### src/rtl/lapi_spi_sequencer.sv
// Arbitrates vec/reg update requests onto one SPI mode-0 write serialiser and
// drives each frame out on the owning peripheral's csb/sclk/mosi pins.
module lapi_spi_sequencer #(
    parameter int unsigned VEC_W       = 74,
    parameter int unsigned REG_W       = 32,
    parameter int unsigned DIV         = 2,
    parameter bit          GATE_VBLANK = 1'b1
) (
    input  logic             clk,
    input  logic             reset,
    input  logic             vblank,
    input  logic             vec_req,
    input  logic [VEC_W-1:0] vec_data,
    output logic             vec_ack,
    input  logic             reg_req,
    input  logic [REG_W-1:0] reg_data,
    input  logic [5:0]       reg_len,
    output logic             reg_ack,
    output logic             busy,
    output logic             vec_csb,
    output logic             vec_sclk,
    output logic             vec_mosi,
    output logic             reg_csb,
    output logic             reg_sclk,
    output logic             reg_mosi
);

    localparam int unsigned BitW    = $clog2(VEC_W + 1);
    localparam logic [7:0]  DivLoad = 8'(DIV - 1);

    typedef enum logic [2:0] {StIdle, StSetup, StShift, StHold, StGap} state_e;

    state_e            state_q, state_d;
    logic [7:0]        div_q, div_d;
    logic [BitW-1:0]   bits_q, bits_d;
    logic [VEC_W-1:0]  shreg_q, shreg_d;
    logic              high_q, high_d;
    logic              sel_vec_q, sel_vec_d;
    logic              last_vec_q, last_vec_d;
    logic              vec_csb_q, vec_sclk_q, vec_mosi_q;
    logic              reg_csb_q, reg_sclk_q, reg_mosi_q;
    logic              vec_csb_d, vec_sclk_d, vec_mosi_d;
    logic              reg_csb_d, reg_sclk_d, reg_mosi_d;

    logic              vec_elig, reg_elig, grant_vec, grant_reg, tick;
    logic              active, csb_n, sclk_n, mosi_n;
    logic [BitW-1:0]   reg_n, reg_shift;
    logic [VEC_W-1:0]  reg_load;

    assign vec_elig  = vec_req & (vblank | ~GATE_VBLANK);
    assign reg_elig  = reg_req;
    // On a tie the port not granted last wins; nothing is granted during reset.
    assign grant_vec = ~reset && (state_q == StIdle) && vec_elig && (~reg_elig || ~last_vec_q);
    assign grant_reg = ~reset && (state_q == StIdle) && reg_elig && ~grant_vec;
    assign tick      = (div_q == 8'd0);

    // Left-justify the reg payload so bit reg_n-1 lands in the shift MSB.
    assign reg_n     = (32'(reg_len) > REG_W) ? BitW'(REG_W) : BitW'(reg_len);
    assign reg_shift = BitW'(VEC_W) - reg_n;
    assign reg_load  = VEC_W'(reg_data) << reg_shift;

    always_comb begin
        state_d    = state_q;
        div_d      = div_q;
        bits_d     = bits_q;
        shreg_d    = shreg_q;
        high_d     = high_q;
        sel_vec_d  = sel_vec_q;
        last_vec_d = last_vec_q;
        vec_ack    = 1'b0;
        reg_ack    = 1'b0;

        unique case (state_q)
            StIdle: begin
                if (grant_vec) begin
                    vec_ack    = 1'b1;
                    sel_vec_d  = 1'b1;
                    last_vec_d = 1'b1;
                    shreg_d    = vec_data;
                    bits_d     = BitW'(VEC_W);
                    div_d      = DivLoad;
                    state_d    = StSetup;
                end else if (grant_reg) begin
                    reg_ack    = 1'b1;
                    sel_vec_d  = 1'b0;
                    last_vec_d = 1'b0;
                    shreg_d    = reg_load;
                    bits_d     = reg_n;
                    div_d      = DivLoad;
                    state_d    = (reg_n == '0) ? StGap : StSetup;
                end
            end
            StSetup: begin
                if (tick) begin
                    div_d   = DivLoad;
                    high_d  = 1'b1;
                    state_d = StShift;
                end else begin
                    div_d = div_q - 8'd1;
                end
            end
            StShift: begin
                if (tick) begin
                    div_d = DivLoad;
                    if (high_q) begin
                        high_d = 1'b0;
                        if (bits_q == BitW'(1)) begin
                            state_d = StHold;
                        end else begin
                            // Next bit is presented on the falling sclk edge.
                            bits_d  = bits_q - BitW'(1);
                            shreg_d = shreg_q << 1;
                        end
                    end else begin
                        high_d = 1'b1;
                    end
                end else begin
                    div_d = div_q - 8'd1;
                end
            end
            StHold: begin
                if (tick) begin
                    div_d   = DivLoad;
                    state_d = StGap;
                end else begin
                    div_d = div_q - 8'd1;
                end
            end
            StGap: begin
                if (tick) begin
                    state_d = StIdle;
                end else begin
                    div_d = div_q - 8'd1;
                end
            end
            default: state_d = StIdle;
        endcase

        active = (state_d == StSetup) || (state_d == StShift) || (state_d == StHold);
        csb_n  = ~active;
        sclk_n = (state_d == StShift) && high_d;
        mosi_n = active && shreg_d[VEC_W-1];

        vec_csb_d  = sel_vec_d ? csb_n : 1'b1;
        vec_sclk_d = sel_vec_d && sclk_n;
        vec_mosi_d = sel_vec_d && mosi_n;
        reg_csb_d  = sel_vec_d ? 1'b1 : csb_n;
        reg_sclk_d = ~sel_vec_d && sclk_n;
        reg_mosi_d = ~sel_vec_d && mosi_n;
    end

    always_ff @(posedge clk) begin
        if (reset) begin
            state_q    <= StIdle;
            div_q      <= 8'd0;
            bits_q     <= '0;
            shreg_q    <= '0;
            high_q     <= 1'b0;
            sel_vec_q  <= 1'b0;
            last_vec_q <= 1'b0;
            vec_csb_q  <= 1'b1;
            vec_sclk_q <= 1'b0;
            vec_mosi_q <= 1'b0;
            reg_csb_q  <= 1'b1;
            reg_sclk_q <= 1'b0;
            reg_mosi_q <= 1'b0;
        end else begin
            state_q    <= state_d;
            div_q      <= div_d;
            bits_q     <= bits_d;
            shreg_q    <= shreg_d;
            high_q     <= high_d;
            sel_vec_q  <= sel_vec_d;
            last_vec_q <= last_vec_d;
            vec_csb_q  <= vec_csb_d;
            vec_sclk_q <= vec_sclk_d;
            vec_mosi_q <= vec_mosi_d;
            reg_csb_q  <= reg_csb_d;
            reg_sclk_q <= reg_sclk_d;
            reg_mosi_q <= reg_mosi_d;
        end
    end

    assign busy     = (state_q != StIdle) || vec_ack || reg_ack;
    assign vec_csb  = vec_csb_q;
    assign vec_sclk = vec_sclk_q;
    assign vec_mosi = vec_mosi_q;
    assign reg_csb  = reg_csb_q;
    assign reg_sclk = reg_sclk_q;
    assign reg_mosi = reg_mosi_q;

endmodule

### config.mk
export PLATFORM = asap7
export DESIGN_NAME = lapi_spi_sequencer
export DESIGN_NICKNAME = d
export VERILOG_FILES = /design/src/rtl/lapi_spi_sequencer.sv
export SDC_FILE = /design/constraint.sdc
export NUM_CORES = 1
export LEC_CHECK = 0
export ABC_AREA = 1
export BUFFER_PORTS_ARGS = -buffer_cell BUFx2_ASAP7_75t_R
export CAP_MARGIN = 40
export CORE_MARGIN = 1
export CORE_UTILIZATION = 55
export CORNER = WC
export CTS_CLUSTER_SIZE = 14
export DETAILED_ROUTE_END_ITERATION = 12
export PLACE_DENSITY = 0.78
export SETUP_SLACK_MARGIN = 2.0
export SLEW_MARGIN = 5
export SYNTH_ARGS = -nofsm -noshare
export SYNTH_HDL_FRONTEND = slang
export SYNTH_SLANG_ARGS = --single-unit
### constraint.sdc
# times in ps, capacitances in fF
create_clock -name clk -period 1535 [get_ports clk]
set_input_delay 0 -clock clk [delete_from_list [all_inputs] [get_ports clk]]
set_output_delay 0 -clock clk [all_outputs]
set_load 0.5 [all_outputs]
# == Word-level counts from Yosys, hierarchy flattened ==
# Index checks and enable logic that the tools add are counted.
# totals
elab_cells,110
inputBits,117
output_inout_bits,9
reg_bits,101
# op_classes
n_addsub,3
n_mux,42
bitwise_logic,7
eq_ne,13
order_cmp,1
shifts,1
n_reduce_logical,29
# ops
op,n
two-way mux 74 bit,5
one-hot mux 74 bit (2 select lines),1
left shift 32 x 7 -> 74 bit,1
two-way mux 7 bit,5
two-way mux 8 bit,4
two-way mux 3 bit,9
one-hot mux 8 bit (3 select lines),1
one-hot mux 3 bit (5 select lines),1
one-hot mux 7 bit (2 select lines),1
two-way mux 1 bit,13
"== test 3 x 2 -> 1 bit, second input constant",4
logical AND 1 bit,11
logical NOT 8 bit,1
"inequality test 2 bit, second input constant",4
"subtractor 8 x 1 -> 8 bit, second input constant",1
"== test 7 x 1 -> 1 bit, second input constant",1
logical NOT 7 bit,1
"subtractor 7 x 1 -> 7 bit, second input constant",1
"subtractor 7 x 6 -> 7 bit, first input constant",1
"== test 3 x 1 -> 1 bit, second input constant",2
"> comparator 6 bit, second input constant",1
two-way mux 6 bit,1
inverter 1 bit,6
nonzero test 3 bit,2
other kinds (12),18

# == Longest topological paths before layout ==
# Gate-level depths: netlist (run 1).
# logic_depth
word_depth,14
ltp_mapped,14
ltp_nobuf,12

# == Worst setup path before layout (run 1) ==
# OpenSTA, ideal clock, no wires.
# synth_timing
path_kind,register to register
start,register div_q[0]
end,register shreg_q[72]
required_time_ps,1505.0
setup_time_ps,30.0
path_stages_with_launch,11
slack_ps,1002.1
arrival_ps,502.9
cell_sequence,DFFHQNx1 > NAND3x2 > NOR3x1 > NAND3x2 > NOR2x2 > NAND2x1 > AOI21x1 > INVx3 > BUFx3 > NOR2x1 > AOI21x1
# synth_between
elab_chain_cells,3
# synth_lines
item,line_no,rtl
from (decl),34,"logic [7:0] div_q, div_d;"
from (signal assigned),169,div_q <= div_d;
logical NOT 8 bit,55,assign tick = (div_q == 8'd0);
inequality test 2 bit (no source line),-,
AND reduction 5 bit (no source line),-,
to (signal assigned),171,shreg_q <= shreg_d;
to (decl),36,"logic [VEC_W-1:0] shreg_q, shreg_d;"
# No other way between the ends.
# A chain may end at the register's enable or synchronous reset.

# == Worst setup path after layout (run 1) ==
# layout_timing
start,register div_q[0]
end,register shreg_q[11]
# Same word-level chain as after synthesis.

==> results.json, run 1 <==
{
  "nFillCells": 1176,
  "setup_repair_after_global_routing_missed_its_margin": "false",
  "hold-worst-slack_ps": 5.96,
  "largest_net_degree_at_the_start_of_global_routing": 71,
  "wl_microns": 3140,
  "drive_gt1_frac": 0.335,
  "run_status": "completed",
  "worst_slew_pin_slew_ps": 282,
  "dpl.hpwl_microns": 2140,
  "final_area_sq_um": 158,
  "m4RoutedLength_microns": 329,
  "clock_buffers_created_by_tritoncts": 9,
  "cts-htree-levels": 3,
  "mostFrequentLayoutCell": "BUFx2",
  "via_count": 11000,
  "ys_types": 33,
  "synthDominantAreaCellType": "DFFHQNx1",
  "vias_in_the_first_global_route": 10300,
  "m2Wirelength_microns": 1160,
  "synth_cell_area_sq_um": 130,
  "antenna_left": 0,
  "critPathRequiredTime_ps": 1618,
  "synthesis.instances": 1135,
  "num_antenna_cells": 0,
  "finalHoldViolations": 0,
  "timing.slew.headroom": 0.117,
  "grt_usage": 0.128,
  "setup_tns_ps": 0,
  "clk_root_buffer_cell": "BUFx4",
  "clk_path_buf_depth": 2,
  "worstSetupStartpointType": "flop",
  "clock_latency_ps": 102,
  "area_delta_synth_final_pct": 21.3,
  "powerDensity_nw_per_um2": 1580,
  "dpl_cell_area_sq_um": 138,
  "yosys-top-cells-area": "DFFHQNx1 23%, AOI21x1 17%, OAI21x1 14%, NAND2x1 10%, NOR2x1 6.9%",
  "drc_errors": 0,
  "floorplan.die.height_microns": 17.4,
  "synth_warnings": 1,
  "detail_route.vias_per_cell": 6.96,
  "timing_max_transition_violations_final": 0,
  "die_area_sq_um": 302,
  "first_pass_grt_wire_length_microns": 5080,
  "syn-mean-instance-area_sq_um": 0.115,
  "remaining_global_route_overflow": 0,
  "timing.critical_path.arrival_ps": 892,
  "numClockSinks": 101,
  "gp_congestion": 0.604,
  "initialDrtViolationCount": 211,
  "criticalPathCategory": "reg -> reg",
  "path_max_fanout": 31,
  "timing.hold.worst.class": "in -> reg",
  "placement_rows": 56,
  "final.period_utilization": 0.527,
  "dieWidth_microns": 17.4,
  "syn-num-nets": 1252,
  "setup_viol_count_final": 0,
  "static_power_due_to_leakage_nw": 1800,
  "core_area_sq_um": 232,
  "shortest_clock_period_the_worst_path_allows_after_layout_ps": 809,
  "timing.fmax_mhz": 1240,
  "drt_pre_antenna_iters": 4,
  "post-route-worst-setup-slack_ps": 726,
  "drt-wirelength-per-cell_microns": 1.99,
  "design.portCount": 126,
  "mostFrequentLayoutCells": "380 x BUFx2, 189 x AOI21x1, 157 x OAI21x1, 154 x NAND2x1, 143 x INVx1",
  "vdd_drop_max_v": 0.000757,
  "cts_tree": "done",
  "max_cap_viol_count": 0,
  "flip_flop_and_latch_count_after_synthesis": 101,
  "netlist.area_leader.share": 0.226,
  "cts.clk_slew.worst_paths_ps": 53,
  "io_buffer_count": 125,
  "power_total_mw": 0.250,
  "floorplan.initialDensity": 0.562,
  "pre_cts_ws_ps": 698,
  "layout.nets": 1574,
  "critical_path.endpoint_type": "flop",
  "finClkSkew_ps": 10.9,
  "synth_seq_area_share": 0.226,
  "m3WireLength_microns": 1580
}
==> critical path, stage by stage, from the launching register on <==
cell      delay, ps
DFFHQNx1        124
NAND3x2          32
NOR3x1           47
NAND3x2          40
NOR2x2           42
NAND3x1          19
BUFx2            65
INVx3            85
BUFx2           151
AOI22x1          49
BUFx2            46
AOI21x1          18
BUFx2            37
==> sequential cells by signal, summed over array words and instances, names as in the netlist <==
register / flops
bits_q: 7
div_q: 8
high_q: 1
last_vec_q: 1
reg_csb: 1
reg_mosi: 1
reg_sclk: 1
sel_vec_q: 1
shreg_q: 74
state_q: 3
vec_csb: 1
vec_mosi: 1
vec_sclk: 1
==> routing by layer <==
layer | share of wire | vias up | track usage
M1 | - | 4386 | -
M2 | 0.37 | 5863 | 0.306
M3 | 0.50 | 653 | 0.263
M4 | 0.10 | 60 | 0.0265
M5 | 0.021 | 0 | 0.0234
M6 | 0 | 0 | 0
M7 | 0 | - | 0
==> cell usage after synthesis (all sizes together) <==
library cell,count
AOI21,189
OAI21,157
NAND2,155
INV,153
NOR2,109
DFFHQN,101
BUF,71
AOI22,42
AND2,28
AO21,26
OR2,17
OA21,16
AND3,12
NOR3,12
XOR2,10
NAND3,9
OAI22,8
AOI211,6
AO22,4
AO32,4
OR3,3
AND4,1
OR4,1
XNOR2,1
==> what timing repair did <==
item	CTS	global route
hold endpoints to repair	79	0
setup buffers	0	0
gates resized for setup	0	0
hold buffers	244	0
==> layout make-up <==
| cell class | instances | area [sq um] | area share |
|---|---|---|---|
| inverters | 153 | 6.97 | 0.0441 |
| clock buffers | 10 | 1.36 | 0.00858 |
| repair buffers | 382 | 27.9 | 0.177 |
| flip-flops and latches | 101 | 29.5 | 0.186 |
| clock inverters | 6 | 1.06 | 0.00673 |
| multi-input cells | 810 | 88.0 | 0.557 |
| well taps | 112 | 3.27 | 0.0207 |
==> path summary, 6_finish.rpt <==
path / from / to / slack, ps / depth (start not counted)
max: div_q[0]$_SDFFE_PP0P_ / shreg_q[11]$_SDFFE_PP0P_ / 726 / 12
min: vec_data[73] / vec_mosi$_SDFF_PP0_ / 6 / 7
max reg2reg: div_q[0]$_SDFFE_PP0P_ / shreg_q[11]$_SDFFE_PP0P_ / 726 / 12
min reg2reg: div_q[7]$_SDFFE_PP0P_ / div_q[7]$_SDFFE_PP0P_ / 92 / 1
==> cell families after synthesis <==
family                 count (synthesis)  share of synthesized area
AO/OA/AOI/OAI                        452                      0.412
AND/OR/NAND/NOR                      347                      0.251
XOR/XNOR                              11                     0.0135
buffers and inverters                224                     0.0982
flip-flops                           101                      0.226
==> power by group <==
| part | leakage, nW | switching, mW | total (mW) | internal [mW] |
|---|---|---|---|---|
| Sequential | 267 | 0.00690 | 0.0845 | 0.0773 |
| Clock | 37.8 | 0.0239 | 0.0400 | 0.0160 |
| Combinational | 1500 | 0.0748 | 0.125 | 0.0490 |
==> through the flow <==
step / instances / util
after floorplan: 1135 / -
final: 1574 / 0.682
after CTS: 1574 / 0.682
after global placement: 1314 / 0.594
after global routing: 1574 / 0.682
after detailed placement: 1314 / 0.594
No activity file was read; power rests on OpenSTA's default activity.
==> run 2: changes to the inputs <==
- ABC_AREA: 1 -> 0
- CORE_UTILIZATION: 55 -> 54
- PLACE_DENSITY: 0.78 -> 0.8
- clock period: 1535 -> 735 ps (I/O delays scaled with it)
==> results.json, run 2 <==
{
  "worst_slew_pin_slew_ps": 244,
  "hold-worst-slack_ps": 5.43,
  "cts_tree": "done",
  "syn-mean-instance-area_sq_um": 0.120,
  "design.portCount": 126,
  "initialDrtViolationCount": 483,
  "final.period_utilization": 0.834,
  "synthesis.instances": 1006,
  "grt_usage": 0.121,
  "ys_types": 44,
  "gp_congestion": 0.638,
  "via_count": 10400,
  "clk_path_buf_depth": 2,
  "criticalPathCategory": "reg -> reg",
  "syn-num-nets": 1123,
  "setup_viol_count_final": 0,
  "ys_top_cells_by_count": "124 x BUFx2, 101 x DFFHQNx1, 98 x AO221x1, 91 x INVx1, 89 x OA21x2",
  "first_pass_grt_wire_length_microns": 4550,
  "clock_latency_ps": 99,
  "static_power_due_to_leakage_nw": 1450,
  "antenna_left": 0,
  "ctsResizeCount": 0,
  "setup_tns_ps": 0,
  "numClockSinks": 101,
  "cts-htree-levels": 3,
  "drive_gt1_frac": 0.446,
  "drt-wirelength-per-cell_microns": 2.42,
  "yosys.area_share.adder": 0,
  "netlist.area_leader.share": 0.244,
  "final_cell_count_no_fill": 1213,
  "largest_family_of_logic_cells_by_synthesized_area": "compound AO/OA/AOI/OAI gates",
  "cpMostUsedCell": "NAND2x1",
  "m2Wirelength_microns": 1080,
  "finalHoldViolations": 0,
  "run_status": "completed",
  "timing.critical_path.slowest_stage_cell": "DFFHQNx1",
  "use_m2": 0.302,
  "post-route-worst-setup-slack_ps": 122,
  "timing.fmax_mhz": 1630,
  "clock_buffers_created_by_tritoncts": 9,
  "dpl.cell_count": 1116,
  "num_antenna_cells": 0,
  "timing_max_transition_violations_final": 0,
  "timing.critical_path.arrival_ps": 684,
  "vias_in_the_first_global_route": 9099,
  "synth_cell_area_sq_um": 121,
  "dieWidth_microns": 16.9,
  "power.share.sequential": 0.362,
  "largest_net_degree_at_the_start_of_global_routing": 70,
  "mostFrequentLayoutCell": "BUFx2",
  "mostFrequentLayoutCells": "222 x BUFx2, 101 x DFFHQNx1, 98 x AO221x1, 90 x INVx1, 89 x OA21x2",
  "remaining_global_route_overflow": 0,
  "power.share.switching": 0.347,
  "post_cts.repair.setup_buffers": 0,
  "floorplan.die.height_microns": 16.9,
  "wl_microns": 2940,
  "timing.critical_path.cells": "NAND3x1, NOR2x1, NAND2x1, INVx2, BUFx2, NAND2x1, OA211x2, AOI221x1",
  "synth_async_sr_flop_share": 0,
  "timing.slew.headroom": 0.237,
  "dpl.hpwl_microns": 2100,
  "switching_power_total_mw": 0.202,
  "synth_seq_area_share": 0.244,
  "core_area_sq_um": 221,
  "largest_reg_flops": 74,
  "clkPwrFrac": 0.137,
  "path_max_fanout": 46,
  "ys.flop_type": "DFFHQNx1",
  "m4RoutedLength_microns": 449,
  "max_flop_register": "shreg_q",
  "grt_busiest_layer": "M2",
  "grt_util_m4": 0.0374,
  "cts.clk_slew.worst_paths_ps": 42,
  "vdd_drop_max_v": 0.00186,
  "finClkSkew_ps": 8.22,
  "setup_repair_after_global_routing_missed_its_margin": "false",
  "comb_power_share": 0.501,
  "critical_path.endpoint_type": "flop",
  "detail_route.vias_per_cell": 8.61,
  "synthDominantAreaCellType": "DFFHQNx1",
  "synth_compound_gate_area_share": 0.417,
  "placement_rows": 55,
  "grt_util_m3": 0.228,
  "synth_warnings": 1,
  "drc_errors": 0,
  "layout.nets": 1215,
  "max_cap_viol_count": 0,
  "worstSetupStartpointType": "flop",
  "layout_top_registers": "shreg_q x74, div_q x8, bits_q x7",
  "timing.hold.worst.class": "in -> reg",
  "io_buffer_count": 125,
  "power_total_mw": 0.582,
  "shortest_clock_period_the_worst_path_allows_after_layout_ps": 613,
  "floorplan.initialDensity": 0.545,
  "pre_cts_ws_ps": 141,
  "yosys-top-cells-area": "DFFHQNx1 24%, AO221x1 12%, OA211x2 7.7%, OA21x2 7.5%, BUFx2 7.5%",
  "powerDensity_nw_per_um2": 4430,
  "drt_pre_antenna_iters": 4,
  "leading_cell_type_by_number_of_instances_after_synthesis": "BUFx2",
  "internal-power_mw": 0.379,
  "flip_flop_and_latch_count_after_synthesis": 101,
  "critPathRequiredTime_ps": 807,
  "die_area_sq_um": 287,
  "cp_slowest_stage_delay_ps": 131,
  "yosys.area_share.xor_xnor": 0.0175,
  "synth-simple-area-share": 0.195,
  "area_delta_synth_final_pct": 8.99,
  "clk_root_buffer_cell": "BUFx4",
  "m3WireLength_microns": 1350
}
## run 2: cell types whose count changed in the layout (fill, tap and decap cells not counted), moves of 23 or more
cell     change
NAND2x1    -125
AOI22x1     -42
OA211x2     +80
OA21x2      +73
AND3x1      +66
OAI21x1    -144
NOR2x1      -82
AO221x1     +98
OR3x1       +23
BUFx2      -158
INVx1       -53
OR4x1       +27
AOI21x1    -169
## run 2: repair_timing
action,in CTS,in global routing
hold buffers,78,3
endpoints found under the hold margin,81,3
setup endpoints to repair,0,0
## run 2: path summary, 6_finish.rpt
check                   startpoint                       end  slack (ps)  cells past startpoint
min reg2reg  div_q[7]$_SDFFE_PP0P_     div_q[7]$_SDFFE_PP0P_          81                      1
min                   vec_data[50]  shreg_q[50]$_SDFFE_PP0P_           5                      5
max reg2reg  state_q[0]$_SDFF_PP0_  shreg_q[46]$_SDFFE_PP0P_         122                      8
max          state_q[0]$_SDFF_PP0_  shreg_q[46]$_SDFFE_PP0P_         122                      8
## run 2: cell families (layout without fill, tap and decap cells)
kind of cell	count (synthesis)	in the layout
AOI/OAI and AO/OA	404	404
xor gates and xnor gates	13	13
DFF	101	101
buffers and inverters	238	335
and+or+nand+nor	250	250
## run 2: power by group through the flow
stage / Clock, mW / Sequential (mW) / Combinational, mW
2_1_floorplan: 0 / 0.213 / 0.271
3_3_place_gp: 0 / 0.216 / 0.279
3_5_place_dp: 0 / 0.216 / 0.280
4_1_cts: 0.0799 / 0.210 / 0.288
5_1_grt: 0.0833 / 0.212 / 0.303
6_report: 0.0798 / 0.211 / 0.292
## run 2: layout make-up
cell class / count / area, sq um
clock inverters: 1 / 0.102
fillers: 1139 / 89.9
clock buffers: 15 / 1.90
inverters: 93 / 4.11
multi-input cells: 667 / 76.0
flip-flops and latches: 101 / 29.5
well taps: 110 / 3.21
repair buffers: 226 / 16.7
## run 2: per-layer routing
metal | part of all wire | vias up
M4 | 0.15 | 66
M5 | 0.020 | 0
M6 | 0 | 0
M3 | 0.46 | 873
M1 | - | 3930
M7 | 0 | -
M2 | 0.37 | 5580
## run 2: per-stage QoR
| stage | instance area, sq um | util |
|---|---|---|
| 6_report | 131 | 0.594 |
| 5_1_grt | 131 | 0.594 |
| 4_1_cts | 131 | 0.593 |
| 3_5_place_dp | 124 | 0.558 |
| 3_3_place_gp | 124 | 0.558 |
| 2_1_floorplan | 121 | - |
## run 2: worst max-delay path: cells and delay by family, from the launching register on
| kind | cells | cell delay (ps) |
|---|---|---|
| AOI/OAI and AO/OA | 2 | 78 |
| and+or+nand+nor | 4 | 164 |
| DFF | 1 | 131 |
| buffers and inverters | 2 | 199 |
==> run 3: changes to the inputs <==
- clock period: 735 -> 498 ps (I/O delays scaled with it)
==> results.json, run 3 (synthesis results as in run 2) <==
{
  "run_status": "completed",
  "largest_reg_flops": 74,
  "largest_net_degree_at_the_start_of_global_routing": 69,
  "criticalPathCategory": "reg -> reg",
  "wl_microns": 3000,
  "finClkSkew_ps": 9.63,
  "layout.nets": 1265,
  "m2Wirelength_microns": 1090,
  "m4RoutedLength_microns": 446,
  "max_flop_register": "shreg_q",
  "floorplan.die.height_microns": 16.9,
  "initialDrtViolationCount": 478,
  "finalHoldViolations": 0,
  "drt-wirelength-per-cell_microns": 2.37,
  "floorplan.initialDensity": 0.545,
  "comb_power_share": 0.518,
  "detail_route.vias_per_cell": 8.48,
  "via_count": 10700,
  "power.share.sequential": 0.339,
  "shortest_clock_period_the_worst_path_allows_after_layout_ps": 488,
  "sequential_cell_area_sq_um": 29.5,
  "mostFrequentLayoutCell": "BUFx2",
  "timing.hold.worst.class": "in -> reg",
  "cts.clk_slew.worst_paths_ps": 46,
  "static_power_due_to_leakage_nw": 1560,
  "die_area_sq_um": 287,
  "cts_tree": "done",
  "clkPwrFrac": 0.143,
  "first_pass_grt_wire_length_microns": 4640,
  "worst_slew_pin_slew_ps": 234,
  "remaining_global_route_overflow": 0,
  "num_antenna_cells": 0,
  "antenna_left": 0,
  "power_total_mw": 0.902,
  "max_cap_viol_count": 0,
  "setup_tns_ps": 0,
  "power.share.switching": 0.348,
  "dpl_cell_area_sq_um": 128,
  "clk_path_buf_depth": 2,
  "vias_in_the_first_global_route": 9313,
  "vdd_drop_max_v": 0.00303,
  "setup_viol_count_final": 0,
  "dpl.cell_count": 1164,
  "dpl.hpwl_microns": 2200,
  "dieWidth_microns": 16.9,
  "m3WireLength_microns": 1400,
  "powerDensity_nw_per_um2": 6580,
  "r2r_setup_slack_ps": 10,
  "final_area_sq_um": 137,
  "numClockSinks": 101,
  "drive_gt1_frac": 0.473,
  "timing.fmax_mhz": 2050,
  "clock_buffers_created_by_tritoncts": 9,
  "final.period_utilization": 0.979,
  "nFillCells": 1131,
  "critical_path.endpoint_type": "flop",
  "cts-htree-levels": 3,
  "clk_root_buffer_cell": "BUFx4",
  "timing_max_transition_violations_final": 0,
  "path_max_fanout": 14,
  "clock_latency_ps": 102,
  "layout_top_registers": "shreg_q x74, div_q x8, bits_q x7",
  "drt_pre_antenna_iters": 5,
  "switching_power_total_mw": 0.314,
  "grt_usage": 0.123,
  "timing.slew.headroom": 0.269,
  "final_cell_count_no_fill": 1263,
  "placement_rows": 55,
  "setup_repair_after_global_routing_missed_its_margin": "true",
  "internal-power_mw": 0.587,
  "io_buffer_count": 125,
  "design.portCount": 126,
  "multiInputGateArea_sq_um": 76.3,
  "timing.critical_path.arrival_ps": 583,
  "critPathRequiredTime_ps": 593,
  "drc_errors": 0,
  "mostFrequentLayoutCells": "246 x BUFx2, 101 x DFFHQNx1, 98 x AO221x1, 90 x INVx1, 89 x OA21x2",
  "worstSetupStartpointType": "flop",
  "core_area_sq_um": 221,
  "hold-worst-slack_ps": 2.42,
  "area_delta_synth_final_pct": 13.7,
  "gp_congestion": 0.634
}
-- run 3: changes by cell type in the layout (fill, tap and decap cells not counted), sizes merged --
cell     previous run  this run
INV                94        95
BUF               241       288
CKINVDC             0         2
-- run 3: final timing paths --
kind / to / startpoint / depth (start not counted)
min: bits_q[2]$_SDFFE_PP0P_ / reg_len[2] / 5
max reg2reg: shreg_q[48]$_SDFFE_PP0P_ / state_q[2]$_SDFF_PP0_ / 8
max: shreg_q[48]$_SDFFE_PP0P_ / state_q[2]$_SDFF_PP0_ / 8
min reg2reg: div_q[7]$_SDFFE_PP0P_ / div_q[7]$_SDFFE_PP0P_ / 1
-- run 3: per-stage QoR --
step                      worst slack (ps)  utilization
after detailed placement              11.8        0.579
after CTS                             5.87        0.617
after floorplan                       3.33            -
after global routing                -0.258        0.620
after global placement                16.9        0.579
final                                 10.3        0.620
-- run 3: timing repair --
| action | in CTS | in global routing |
|---|---|---|
| hold endpoints to repair | 81 | 1 |
| resized for setup | 0 | 6 |
| endpoints found under the setup margin | 0 | 54 |
| setup buffers | 0 | 2 |
| hold buffers | 79 | 1 |
-- run 3: routing by layer --
layer  up-vias  share of wire  GRT usage
M1        4027              -          -
M2        5657           0.36      0.319
M3         970           0.47      0.229
M4          61           0.15     0.0304
M5           0          0.021     0.0251
M6           0              0          0
M7           -              0          0
-- run 3: area by class of cell --
class                      instances  area share
tap                              110      0.0234
timing repair buffer             276       0.156
sequential                       101       0.215
inverter                          93      0.0300
multi-input combinational        667       0.556
clock buffer                      12      0.0136
clock inverter                     4     0.00574
-- run 3: worst max-delay path, stage by stage, from the launching register on --
cell	delay, ps
DFFHQNx1	97
BUFx4f	49
AND3x1	43
OA211x2	45
OAI21x1	36
BUFx4	74
AO21x1	42
OR3x1	45
OA211x2	48
-- run 3: power groups by stage --
stage | logic [mW] | clock network (mW) | registers [mW]
CTS | 0.454 | 0.130 | 0.305
floorplan | 0.402 | 0 | 0.315
detailed placement | 0.444 | 0 | 0.314
finish | 0.467 | 0.129 | 0.305
global placement | 0.440 | 0 | 0.314
global route | 0.487 | 0.135 | 0.308
